**src/rtl/bram_arb_pkg.sv**
```systemverilog
// bram_arb_pkg: shared state encoding and default error data for bram_arbiter
package bram_arb_pkg;
  typedef enum logic [1:0] {IDLE, BUSY, TURN} state_t;
  localparam logic [31:0] ERR_DATA_DEF = 32'hDEAD_BEEF;
endpackage

```
**src/rtl/rr_arb2.sv**
```systemverilog
// rr_arb2: 2-way round-robin pick; on contention the requester not granted last wins
module rr_arb2 (
  input  logic [1:0] req,
  input  logic       last_grant,
  output logic       grant
);
  always_comb grant = &req ? ~last_grant : req[1];
endmodule

```
**src/rtl/bram_arbiter.sv**
```systemverilog
// bram_arbiter: shares one BRAM controller port between two requesters
// with round-robin arbitration, a one-cycle turnaround and a watchdog timeout.
module bram_arbiter
  import bram_arb_pkg::*;
#(
  parameter int          TIMEOUT  = 256,
  parameter logic [31:0] ERR_DATA = ERR_DATA_DEF
) (
  input  logic        clk,
  input  logic        reset_n,
  input  logic        m0_mem_valid,
  input  logic [31:0] m0_mem_addr,
  input  logic [31:0] m0_mem_wdata,
  input  logic [3:0]  m0_mem_wstrb,
  output logic        m0_mem_ready,
  output logic [31:0] m0_mem_rdata,
  input  logic        m1_mem_valid,
  input  logic [31:0] m1_mem_addr,
  input  logic [31:0] m1_mem_wdata,
  input  logic [3:0]  m1_mem_wstrb,
  output logic        m1_mem_ready,
  output logic [31:0] m1_mem_rdata,
  output logic        s_mem_valid,
  output logic [31:0] s_mem_addr,
  output logic [31:0] s_mem_wdata,
  output logic [3:0]  s_mem_wstrb,
  input  logic        s_mem_ready,
  input  logic [31:0] s_mem_rdata,
  output logic        timeout_err
);
  localparam logic [15:0] LAST = 16'(TIMEOUT - 1);
  state_t      state, state_nx;
  logic        grant, last_grant, arb_grant, busy, start, done, hit_to;
  logic [15:0] cnt;
  logic [31:0] rdata;
  rr_arb2 u_arb (
    .req        ({m1_mem_valid, m0_mem_valid}),
    .last_grant (last_grant),
    .grant      (arb_grant)
  );
  always_comb begin
    busy         = state == BUSY;
    start        = state == IDLE && (m0_mem_valid || m1_mem_valid);
    done         = busy && (s_mem_ready || cnt == LAST);
    hit_to       = done && !s_mem_ready;
    state_nx     = start ? BUSY : done ? TURN : busy ? BUSY : IDLE;
    s_mem_valid  = busy;
    s_mem_addr   = busy ? (grant ? m1_mem_addr : m0_mem_addr) : '0;
    s_mem_wdata  = busy ? (grant ? m1_mem_wdata : m0_mem_wdata) : '0;
    s_mem_wstrb  = busy ? (grant ? m1_mem_wstrb : m0_mem_wstrb) : '0;
    rdata        = s_mem_ready ? s_mem_rdata : ERR_DATA;
    m0_mem_ready = done && !grant;
    m1_mem_ready = done && grant;
    m0_mem_rdata = m0_mem_ready ? rdata : '0;
    m1_mem_rdata = m1_mem_ready ? rdata : '0;
  end
  // last_grant starts at 1 so m0 wins the first contention
  always_ff @(posedge clk or negedge reset_n) begin
    if (!reset_n) begin
      state       <= IDLE;
      grant       <= 1'b0;
      last_grant  <= 1'b1;
      cnt         <= '0;
      timeout_err <= 1'b0;
    end else begin
      state <= state_nx;
      if (start) begin
        grant <= arb_grant;
        cnt   <= '0;
      end else if (busy) cnt <= cnt + 16'd1;
      if (done) last_grant <= grant;
      if (hit_to) timeout_err <= 1'b1;
    end
  end
endmodule

```
**config.mk**
```make
export PLATFORM = asap7
export DESIGN_NAME = bram_arbiter
export DESIGN_NICKNAME = d
export VERILOG_FILES = /design/src/rtl/bram_arb_pkg.sv /design/src/rtl/rr_arb2.sv /design/src/rtl/bram_arbiter.sv
export SDC_FILE = /design/constraint.sdc
export NUM_CORES = 1
export LEC_CHECK = 0
export BUFFER_PORTS_ARGS = -buffer_cell BUFx2_ASAP7_75t_R
export CORE_MARGIN = 1
export CORE_UTILIZATION = 41
export CORNER = TC
export CTS_BUF_LIST = BUFx16f_ASAP7_75t_R
export DETAILED_ROUTE_END_ITERATION = 7
export HOLD_SLACK_MARGIN = 15.0
export PLACE_DENSITY = 0.91
export SYNTH_ARGS = -nofsm -noshare
export SYNTH_HDL_FRONTEND = slang
export SYNTH_SLANG_ARGS = --single-unit
```
**constraint.sdc**
```tcl
# times in ps, capacitances in fF
create_clock -name clk -period 390 [get_ports clk]
set_input_delay 58.5 -clock clk [delete_from_list [all_inputs] [get_ports clk]]
set_output_delay 58.5 -clock clk [all_outputs]
set_load 2 [all_outputs]
```
Word level (Yosys, flattened, before mapping)
Index checks and enable logic that the tools add are counted.

word-level totals
  register bits = 21
  input port bits = 173
  output and inout bits = 136

cells by class
  add/subtract/negate cells = 1
  equality and inequality tests = 2
  mux-type cells = 15
  bitwise logic cells = 1
  reduce and logical (&&, ||, !) cells = 12

operator list
  kind                                                               count
  32-bit two-way mux                                                 7
  16-bit two-way mux                                                 2
  16-bit by 1-bit adder with 16-bit output (second input constant)   1
  16-bit by 8-bit == test with 1-bit output (second input constant)  1
  4-bit two-way mux                                                  2
  1-bit logical AND                                                  5
  2-bit two-way mux                                                  2
  2-bit by 1-bit == test with 1-bit output (second input constant)   1
  1-bit zero test                                                    2
  2-bit zero test                                                    1
  1-bit logical OR                                                   2
  1-bit two-way mux                                                  2
  2-bit AND reduction                                                1
  2-bit nonzero test                                                 1
  1-bit NOT                                                          1

Longest topological paths before layout
Gate-level depths: netlist of run 1.

  depth after elaboration = 5
  mapped depth = 7

Hierarchy
From an unflattened synthesis of run 1, not the netlist that was laid out.

second synthesis, totals
  cells, all modules = 436
  area, all modules = 45.344 um2

by module, submodules not included
  module        times used  cells each  area an instance (um2)  seq. area each (um2)
  bram_arbiter  1           434         45.169                  7.961
  rr_arb2       1           2           0.175                   0.000

Worst setup path after synthesis of run 1
OpenSTA, ideal clock, no wires.

  path kind = reg2out
  start point = register state[0]
  end point = output m0_mem_rdata[10]
  data arrival time = 262.6 ps
  data required time = 331.5 ps
  slack = 68.9 ps
  cell stages (with the launch flop) = 8
  path buffers = 2
  path through = DFFASRHQNx1 INVx1 NAND2x1 INVx1 AO22x1 BUFx3 BUFx2 AND3x1

on the way
  longest elaborated chain between the ends = 4

RTL lines
  element                                   RTL line            text
  start: declaration                        bram_arbiter.sv:32  state_t state, state_nx;
  start signal: assignment                  bram_arbiter.sv:66  state <= state_nx;
  2-bit by 1-bit == test with 1-bit output  bram_arbiter.sv:42  busy = state == BUSY;
  1-bit logical AND                         bram_arbiter.sv:44  done = busy && (s_mem_ready || cnt == LAST);
  1-bit logical AND                         bram_arbiter.sv:52  m0_mem_ready = done && !grant;
  32-bit two-way mux                        bram_arbiter.sv:54  m0_mem_rdata = m0_mem_ready ? rdata : '0;
  end: declaration                          bram_arbiter.sv:16  output logic [31:0] m0_mem_rdata,

Every way passes these cells.

Worst setup path after layout of run 1
  start point = register state[0]
  end point = output m0_mem_rdata[0]

Same word-level chain as after synthesis.

==> key figures, run 1 <==
Run status
  – Outcome: complete, no violations

Logic synthesis
  – Avg Synthesized Cell Area: roughly 0.10 sq um
  – Post-Synthesis Cells: 459
  – Ys Warns: 1
  – Post-synth top area cell: AND2x2
  – #FFs+latches synth: 21
  – Register area share after synthesis: 0.1728
  – Distinct cells, synth: 27
  – Area share of the largest cell type after synthesis: 0.2867
  – Cell Area, Synth: ~46 sq um
  – Top post-synthesis cells by area: AND2x2 (29%), DFFASRHQNx1 (17%), AO21x1 (16%)

Routing
  – 1st-iter DRT viols: just over 90
  – # DRC: 0
  – Wire per inst: 2.220 um
  – Routed Antenna Nets: 0
  – Drt first pass iters: 4
  – Vias: 5578
  – Final WL: 1.860 mm
  – Number of vias per cell: about 6.7

Global route
  – GR Layer Usage M3: 0.2667
  – Busiest metal layer after global routing: M3
  – Number of global-route vias before repair: about 5200
  – GRT overflow: 0
  – First-pass GRT wire length: 2.761 mm
  – Grt M4 use: 0.09295
  – Largest net degree at the start of global routing: 62
  – M2 Usage GRT: 0.2534
  – Gr usage total: 0.1339

Clocking
  – CTS tree: built
  – Post-CTS resize count: 0
  – Clock Path Buffers: 2
  – Cts bufs inserted: 3
  – Reg clk slew, reported paths: ~11 ps
  – Clk Latency, worst-skew pair: around 37 ps
  – CTS Sinks: 21
  – H-Tree Depth: 1
  – Clock Tree Root: BUFx16f

Placement
  – Port buffer count: slightly above 300
  – Hpwl dp: approximately 1.6 mm
  – Placed cell areas: about 70 sq um
  – Final GP Congestion: ~0.58

Timing
  – Final hold vios: 0
  – Skew final: approximately 1.6 ps
  – Hold_ws: 33.37 ps
  – Fin crit period: 384.8 ps
  – Fin. max-slew vios: 0
  – Setup Viol. Count Final: 0
  – Highest Clock Rate: approximately 2600 MHz
  – Final period util: 0.9866
  – Worst slew margin: 0.5441
  – Setup TNS: 0 ps
  – Unrepaired setup endpoints after global routing: false
  – Tightest Pin Transition: between 100 and 150 ps

Finish
  – Final core area utilization: 0.6544
  – Share of post-route cells with drive strength above 1: 0.6798
  – Area growth syn-to-layout: 53.45%
  – Final Cell Area: ~70 sq um
  – # diodes: 0
  – Nets: around 940

Worst setup path
  – R2r endpoint: cnt[8]
  – CP Launch Type: flop
  – R2R setup slack: 96 ps
  – WS Path Type: flop to output port
  – Worst setup EP type: output port
  – WP data required: between 300 and 400 ps
  – Critical R2R Launch: cnt[2]
  – CP max FO: 31
  – Worst EP arrival: 326 ps
  – Worst reg2reg path depth: 5

Floorplanning
  – Die W: between 10 and 15 um
  – Initial Util: 0.4265
  – Die ar.: 158.8 sq um
  – Boundary pin count: roughly 310
  – Row count: 38
  – Die Span Y: 12.60 um
  – CORE AREA: between 100 and 150 sq um

Power
  – P per Cell Area: 12610 nW/um^2
  – VDD IR max: 0.006621 V
  – Total Power: about 0.9 mW
  – Pleak: around 67 nW

Run
  – Max-cap violation count: 0

Min path
  – Min-delay worst type: input pin to asynchronous set/reset pin
synthesized netlist by cell type:
cell         instances
AND2x2             151
AO21x1              82
AND3x1              52
BUFx2               38
OR2x2               28
DFFASRHQNx1         21
INVx1               19
NOR2x1              13
OA211x2             11
AND4x1              10
OR3x1                5
NAND2x1              4
OR4x1                4
OR5x1                4
OAI21x1              3
AOI21x1              2
BUFx3                2
AND5x1               1
AO22x1               1
AOI22x1              1
BUFx4f               1
BUFx6f               1
NOR3x1               1
OA21x2               1
OAI22x1              1
TIEHIx1              1
XOR2x2               1
placed cells by master, fill, tap and decap left out:
cell and count:
AND2x2 151, AND3x1 52, AND4x1 10, AND5x1 1, AO21x1 82, AO22x1 1
AOI21x1 2, AOI22x1 1, BUFx16f 3, BUFx2 308, BUFx3 11, BUFx6f 2
DFFASRHQNx1 21, INVx1 18, INVx2 2, NAND2x1 4, NOR2x1 13, NOR3x1 1
OA211x2 11, OA21x2 1, OAI21x1 3, OAI22x1 1, OR2x2 28, OR3x1 5
OR4x1 4, OR5x1 4, TIEHIx1 21, XOR2x2 1
state kept, by name, indices dropped and copies added, names as in the netlist:
register / flops
timeout_err: 1
grant: 1
last_grant: 1
cnt: 16
state: 2
through the flow:
| stage | cells | setup WS (ps) |
|---|---|---|
| 5_1_grt | 838 | 0.5840 |
| 2_1_floorplan | 479 | 68.92 |
| 3_3_place_gp | 833 | 54.65 |
| 4_1_cts | 837 | 2.401 |
| 3_5_place_dp | 833 | 42.90 |
| 6_report | 838 | 5.220 |
report_power, final:
part           total (mW)  switching [mW]  internal (mW)
clock network      0.0777          0.0240         0.0537
logic               0.741           0.367          0.374
registers          0.0731          0.0148         0.0583
cells by family (layout without fill, tap and decap cells):
kind of cell,after synthesis,count (layout),share of synthesized area
simple gates,273,273,0.5275
compound gates,102,102,0.2076
buf+inv,61,344,0.08766
flops,21,21,0.1728
other cells,1,21,0.0009494
xor+xnor,1,1,0.003481
metal layers:
layer,part of all wire,wire (um),vias to the layer above
M4,0.19,346,184
M3,0.45,830,582
M1,-,-,2116
M5,0.068,127,0
M7,0,0,-
M2,0.30,555,2696
M6,0,0,0
area by class of cell:
cell class                      instances  area, sq um
Clock buffer                            3       0.9623
Fill cell                             580        37.34
Clock inverter                          1      0.04374
Inverter                               19       0.8602
Timing Repair Buffer                  321        23.71
Tap cell                               76        2.216
Sequential cell                        21        7.961
Tie cell                               21       0.9185
Multi-Input combinational cell        376        34.03
how the worst max path moves through the flow:
stage                   from  slack [ps]                to  depth (start not counted)
finish              state[0]           5   m0_mem_rdata[0]                          6
global placement    state[0]          55   m0_mem_rdata[5]                          6
CTS                 state[0]           2   m0_mem_rdata[0]                          6
detailed placement  state[0]          43   m0_mem_rdata[0]                          6
floorplan           state[0]          69  m0_mem_rdata[10]                          7
global route        state[0]         0.6  m1_mem_rdata[12]                          6
worst max-delay path: stages (launching register included):
cell,delay (ps)
DFFASRHQNx1,73
INVx1,31
AND5x1,45
AO22x1,29
BUFx3,43
AND3x1,36
BUFx2,23
timing repair:
action,in CTS,in global routing
hold buffers,0,0
endpoints found under the setup margin,0,38
setup buffers,0,1
No activity file was read; power rests on OpenSTA's default activity.
==> run 2: changes to the inputs <==
--- a/config.mk
+++ b/config.mk
@@ -5,14 +5,16 @@
 export SDC_FILE = /design/constraint.sdc
 export NUM_CORES = 1
 export LEC_CHECK = 0
+export ABC_AREA = 1
 export BUFFER_PORTS_ARGS = -buffer_cell BUFx2_ASAP7_75t_R
 export CORE_MARGIN = 1
-export CORE_UTILIZATION = 41
+export CORE_UTILIZATION = 43
 export CORNER = TC
 export CTS_BUF_LIST = BUFx16f_ASAP7_75t_R
 export DETAILED_ROUTE_END_ITERATION = 7
 export HOLD_SLACK_MARGIN = 15.0
-export PLACE_DENSITY = 0.91
+export PLACE_DENSITY = 0.92
 export SYNTH_ARGS = -nofsm -noshare
 export SYNTH_HDL_FRONTEND = slang
 export SYNTH_SLANG_ARGS = --single-unit
+export TNS_END_PERCENT = 5
==> key figures, run 2 <==
Run status
  – Outcome: complete, no violations

Logic synthesis
  – Top post-synthesis cells by area: OA21x2 (29%), DFFASRHQNx1 (16%), NOR3x1 (16%)
  – Most frequent cell after synthesis: OA21x2
  – Post-synth top area cell: OA21x2
  – #FFs+latches synth: 21
  – Top post-synthesis cells by count: OA21x2 (140), NOR2x1 (57), NOR3x1 (48)
  – Most used DFF post-synth: DFFASRHQNx1
  – Asr flop ratio synth: 1.000
  – Ys Warns: 1
  – Cell Area, Synth: 49.38 sq um
  – Area share of the largest cell type after synthesis: 0.2893
  – Register area share after synthesis: 0.1612
  – Distinct cells, synth: 30
  – Avg Synthesized Cell Area: approximately 0.12 sq um
  – Post-Synthesis Cells: 423

Routing
  – Routed Antenna Nets: 0
  – M2 Routed Length: about 570 um
  – Drt first pass iters: 4
  – DR WL M4: just under 300 um
  – M3 routed WL: 927 um
  – # DRC: 0
  – 1st-iter DRT viols: a little over 100
  – Wire per inst: approximately 2.4 um
  – Vias: 5552
  – Final WL: around 1.9 mm
  – Number of vias per cell: about 7

Worst setup path
  – Worst setup EP type: output port
  – CP max FO: 17
  – WP data required: between 300 and 400 ps
  – WS Path Type: flop to output port
  – Worst EP arrival: between 300 and 400 ps
  – CP Launch Type: flop

Finish
  – Top flop regs: cnt x16, state x2
  – Reg area: between 7 and 8 sq um
  – Top reg by flops: cnt
  – Commonest non-fill, non-tap cells in the layout: BUFx2 (308), OA21x2 (140), NOR2x1 (57)
  – Final core area utilization: 0.6552
  – Share of post-route cells with drive strength above 1: 0.6703
  – Multi-input logic area: 36.03 sq um
  – # diodes: 0
  – Most common cell after layout, fill and taps aside: BUFx2
  – Layout fillers: 539
  – Non-filler cells, final: about 800
  – Max reg flops: 16
  – Area growth syn-to-layout: 48.63%
  – Nets: roughly 900

Timing
  – Skew final: around 2.4 ps
  – Unrepaired setup endpoints after global routing: true
  – Highest Clock Rate: approximately 2600 MHz
  – Final hold vios: 0
  – Tightest Pin Transition: ~180 ps
  – Final period util: 0.9814
  – Fin crit period: between 300 and 400 ps
  – Worst slew margin: 0.4275
  – Setup Viol. Count Final: 0
  – Fin. max-slew vios: 0

Placement
  – Hpwl dp: 1.607 mm
  – Placed insts: ~800
  – Final GP Congestion: about 0.63
  – Port buffer count: 308

Floorplanning
  – CORE AREA: ~110 sq um
  – Die Span Y: approximately 13 um
  – Boundary pin count: slightly above 300
  – Die W: between 10 and 15 um
  – Row count: 39
  – Initial Util: 0.4408
  – Die ar.: 161.7 sq um

Clocking
  – Cts bufs inserted: 3
  – CTS tree: built
  – Clock Tree Root: BUFx16f
  – H-Tree Depth: 1
  – Reg clk slew, reported paths: between 10 and 15 ps
  – CTS Sinks: 21
  – Clk Latency, worst-skew pair: about 37 ps
  – Cts hold-fix bufs: 0
  – Clock Path Buffers: 2

Min path
  – Min-delay worst type: input pin to asynchronous set/reset pin

Global route
  – First-pass GRT wire length: 2.840 mm
  – Number of global-route vias before repair: between 5000 and 6000
  – Gr usage total: 0.1352
  – GRT overflow: 0
  – Largest net degree at the start of global routing: just over 100

Run
  – Max-cap violation count: 0

Power
  – P per Cell Area: around 13000 nW/um^2
  – VDD IR max: roughly 0.0075 V
  – Pleak: about 64 nW
[run 2: kinds of logic (layout without fill, tap and decap cells)]
family	Yosys count	count (layout)	synth area share
other	1	21	0.0008857
and+or+nand+nor	172	172	0.3939
DFF	21	21	0.1612
AOI/OAI and AO/OA	160	160	0.3357
buffers and inverters	69	351	0.1084
[run 2: through the flow]
step                      hold WS (ps)  worst slack, ps  TNS [ps]  power [mW]  cell area [sq um]
final                            33.84            7.240         0      0.9491              73.40
after floorplan                  31.83            90.01         0      0.6800              50.26
after CTS                        36.49            5.903         0      0.9504              73.10
after detailed placement         56.09            26.52         0      0.8666              71.98
after global routing             36.16           -2.115    -2.115      0.9822              73.40
after global placement           55.66            45.71         0      0.8569              71.98
[run 2: per-layer routing]
metal / global-route usage / vias to the layer above
M7: 0 / -
M6: 0 / 2
M5: 0.04463 / 2
M4: 0.07446 / 178
M3: 0.2838 / 522
M2: 0.2574 / 2800
M1: - / 2048
[run 2: repair_timing]
item | 4_1_cts | 5_1_grt
setup buffers | 1 | 3
pin swaps | 0 | 1
endpoints found under the setup margin | 14 | 27
gates resized for setup | 3 | 1
[run 2: area by class of cell]
class	count	share of cell area
clock inverters	1	0.0005959
repair buffers	321	0.3270
well taps	78	0.03099
multi-input cells	332	0.4909
clock buffers	3	0.01311
inverters	26	0.01649
flip-flops and latches	21	0.1085
tie cells	21	0.01251
[run 2: final timing paths]
kind	startpoint	to	slack, ps	cells after the start
max	cnt[1]	m1_mem_rdata[27]	7	7
min	reset_n	cnt[0]	34	1
max reg2reg	state[0]	cnt[13]	73	8
min reg2reg	timeout_err	timeout_err	57	1
max in group asynchronous	reset_n	last_grant	309	1
min in group clk	timeout_err	timeout_err	57	1
[run 2: critical path: stages, from the launching register on]
cell,delay (ps)
DFFASRHQNx1,72
NOR2x2,28
NAND2x2,26
NOR3x2,30
AOI21x1,23
BUFx5,46
NOR3x1,23
BUFx2,34
[run 2: power by group]
| group | internal, mW | switching, mW |
|---|---|---|
| logic | 0.385 | 0.418 |
| clock network | 0.0538 | 0.0246 |
| registers | 0.0587 | 0.00953 |
| total | 0.497 | 0.452 |
==> run 3: changes to the inputs <==
--- a/config.mk
+++ b/config.mk
@@ -8,12 +8,12 @@
 export ABC_AREA = 1
 export BUFFER_PORTS_ARGS = -buffer_cell BUFx2_ASAP7_75t_R
 export CORE_MARGIN = 1
-export CORE_UTILIZATION = 43
+export CORE_UTILIZATION = 35
 export CORNER = TC
 export CTS_BUF_LIST = BUFx16f_ASAP7_75t_R
 export DETAILED_ROUTE_END_ITERATION = 7
 export HOLD_SLACK_MARGIN = 15.0
-export PLACE_DENSITY = 0.92
+export PLACE_DENSITY = 0.79
 export SYNTH_ARGS = -nofsm -noshare
 export SYNTH_HDL_FRONTEND = slang
 export SYNTH_SLANG_ARGS = --single-unit
==> key figures, run 3 (same netlist as run 2, synthesis figures left out) <==
Routing
  – 1st-iter DRT viols: 167
  – Wire per inst: approximately 2.1 um
  – Vias: roughly 5400
  – Drt first pass iters: 4
  – # DRC: 0
  – Routed Antenna Nets: 0
  – Final WL: between 1.5 and 2 mm
  – Number of vias per cell: around 6.6

Timing
  – Final hold vios: 0
  – Highest Clock Rate: between 2000 and 2500 MHz
  – Fin worst setup slack: -11.63 ps
  – Fin crit period: around 400 ps
  – Final period util: 1.030
  – Hold_ws: 33.15 ps
  – Tightest Pin Transition: ~340 ps
  – Fin. max-slew vios: 24
  – Skew final: between 2 and 3 ps
  – Worst slew margin: -0.06452
  – Setup Viol. Count Final: 22
  – Setup TNS: -136.6 ps

Clocking
  – Cts bufs inserted: 3
  – H-Tree Depth: 1
  – Clk Latency, worst-skew pair: about 38 ps
  – Clock Tree Root: BUFx16f
  – CTS tree: built
  – Reg clk slew, reported paths: between 10 and 15 ps
  – Clock Path Buffers: 2
  – CTS Sinks: 21
  – Cts hold-fix bufs: 0

Placement
  – Final GP Congestion: roughly 0.6
  – Hpwl dp: between 1 and 1.5 mm
  – Port buffer count: ~310
  – Place WS: 36.91 ps

Finish
  – Layout fillers: about 710
  – Top flop regs: cnt x16, state x2
  – # diodes: 0
  – Max reg flops: 16
  – Nets: between 900 and 1000
  – Most common cell after layout, fill and taps aside: BUFx2
  – Commonest non-fill, non-tap cells in the layout: BUFx2 (308), OA21x2 (140), NOR2x1 (57)
  – Area growth syn-to-layout: 51.02%
  – Top reg by flops: cnt
  – Share of post-route cells with drive strength above 1: 0.6772

Global route
  – M2 Usage GRT: 0.2159
  – Number of global-route vias before repair: roughly 4600
  – Largest net degree at the start of global routing: roughly 100
  – Busiest metal layer after global routing: M2
  – Grt M4 use: 0.06914
  – Gr usage total: 0.09918
  – GRT overflow: 0
  – First-pass GRT wire length: ~2.5 mm
  – GR Layer Usage M3: 0.1704

Power
  – P per Cell Area: approximately 13000 nW/um^2
  – Pleak: ~65 nW
  – VDD IR max: 0.004438 V

Min path
  – Min-delay worst type: input pin to asynchronous set/reset pin

Floorplanning
  – Die ar.: a little under 200 sq um
  – Die Span Y: approximately 14 um
  – Initial Util: 0.3597
  – CORE AREA: 137.3 sq um
  – Row count: 43
  – Die W: between 10 and 15 um
  – Boundary pin count: a little over 300

Worst setup path
  – Worst EP arrival: about 340 ps
  – CP max FO: approximately 100
  – Critical R2R Launch: cnt[9]
  – R2r endpoint: state[0]
  – R2R setup slack: 102 ps
  – CP Launch Type: flop
  – WS Path Type: flop to output port
  – WP data required: 332 ps
  – Worst setup EP type: output port
  – Worst reg2reg path depth: 8
  – Worst Setup SP: grant

Run status
  – Outcome: finished with violations
  – Failing checks: max-slew violations, negative setup slack

Run
  – Max-cap violation count: 0
run 3: cell count changes in the layout (fill, tap and decap cells not counted), sizes merged:
cell  previous run  this run
BUF            324       330
run 3: cell type report:
type	instances	area [sq um]	area share
multi-input cells	332	36.29	0.4866
tie cells	21	0.9185	0.01232
clock buffers	3	0.9623	0.01290
flip-flops and latches	21	7.961	0.1067
inverters	26	1.210	0.01623
repair buffers	327	24.64	0.3304
clock inverters	1	0.08748	0.001173
well taps	86	2.508	0.03363
run 3: per-layer routing:
| layer | wire length, um | vias to the layer above | part of all wire |
|---|---|---|---|
| M1 | - | 2058 | - |
| M2 | 559 | 2656 | 0.33 |
| M3 | 698 | 508 | 0.41 |
| M4 | 332 | 145 | 0.19 |
| M5 | 126 | 0 | 0.073 |
| M6 | 0 | 0 | 0 |
| M7 | 0 | - | 0 |
run 3: metrics by stage:
stage               total power, mW  utilization  instance area (sq um)  cells
floorplan                    0.6800            -                  50.26    443
global placement             0.8618       0.5289                  72.62    807
global route                 0.9891       0.5432                  74.58    817
CTS                          0.9474       0.5374                  73.79    811
detailed placement           0.8631       0.5289                  72.62    807
finish                       0.9520       0.5432                  74.58    817
run 3: how the worst max path moves through the flow:
stage                                   to  slack (ps)
after floorplan           m1_mem_rdata[19]          90
after global placement    m1_mem_rdata[15]          42
after detailed placement  m1_mem_rdata[19]          37
after CTS                 m1_mem_rdata[19]           2
after global routing       m1_mem_rdata[3]         -14
final                      s_mem_wdata[25]         -12
run 3: repair_timing:
item,in CTS,in global routing
endpoints found under the setup margin,17,49
pin swaps,0,3
resized for setup,2,2
setup buffers,0,6
run 3: worst max-delay path, stage by stage, from the launching register on:
cell	delay [ps]
DFFASRHQNx1	68
BUFx6f	39
OA21x2	60
OA21x2	22
BUFx2	21
run 3: report_power, final:
group          internal, mW  leakage (nW)  switching, mW
logic                 0.393          60.4          0.410
clock network        0.0546          1.64         0.0265
registers            0.0586          3.19        0.00936
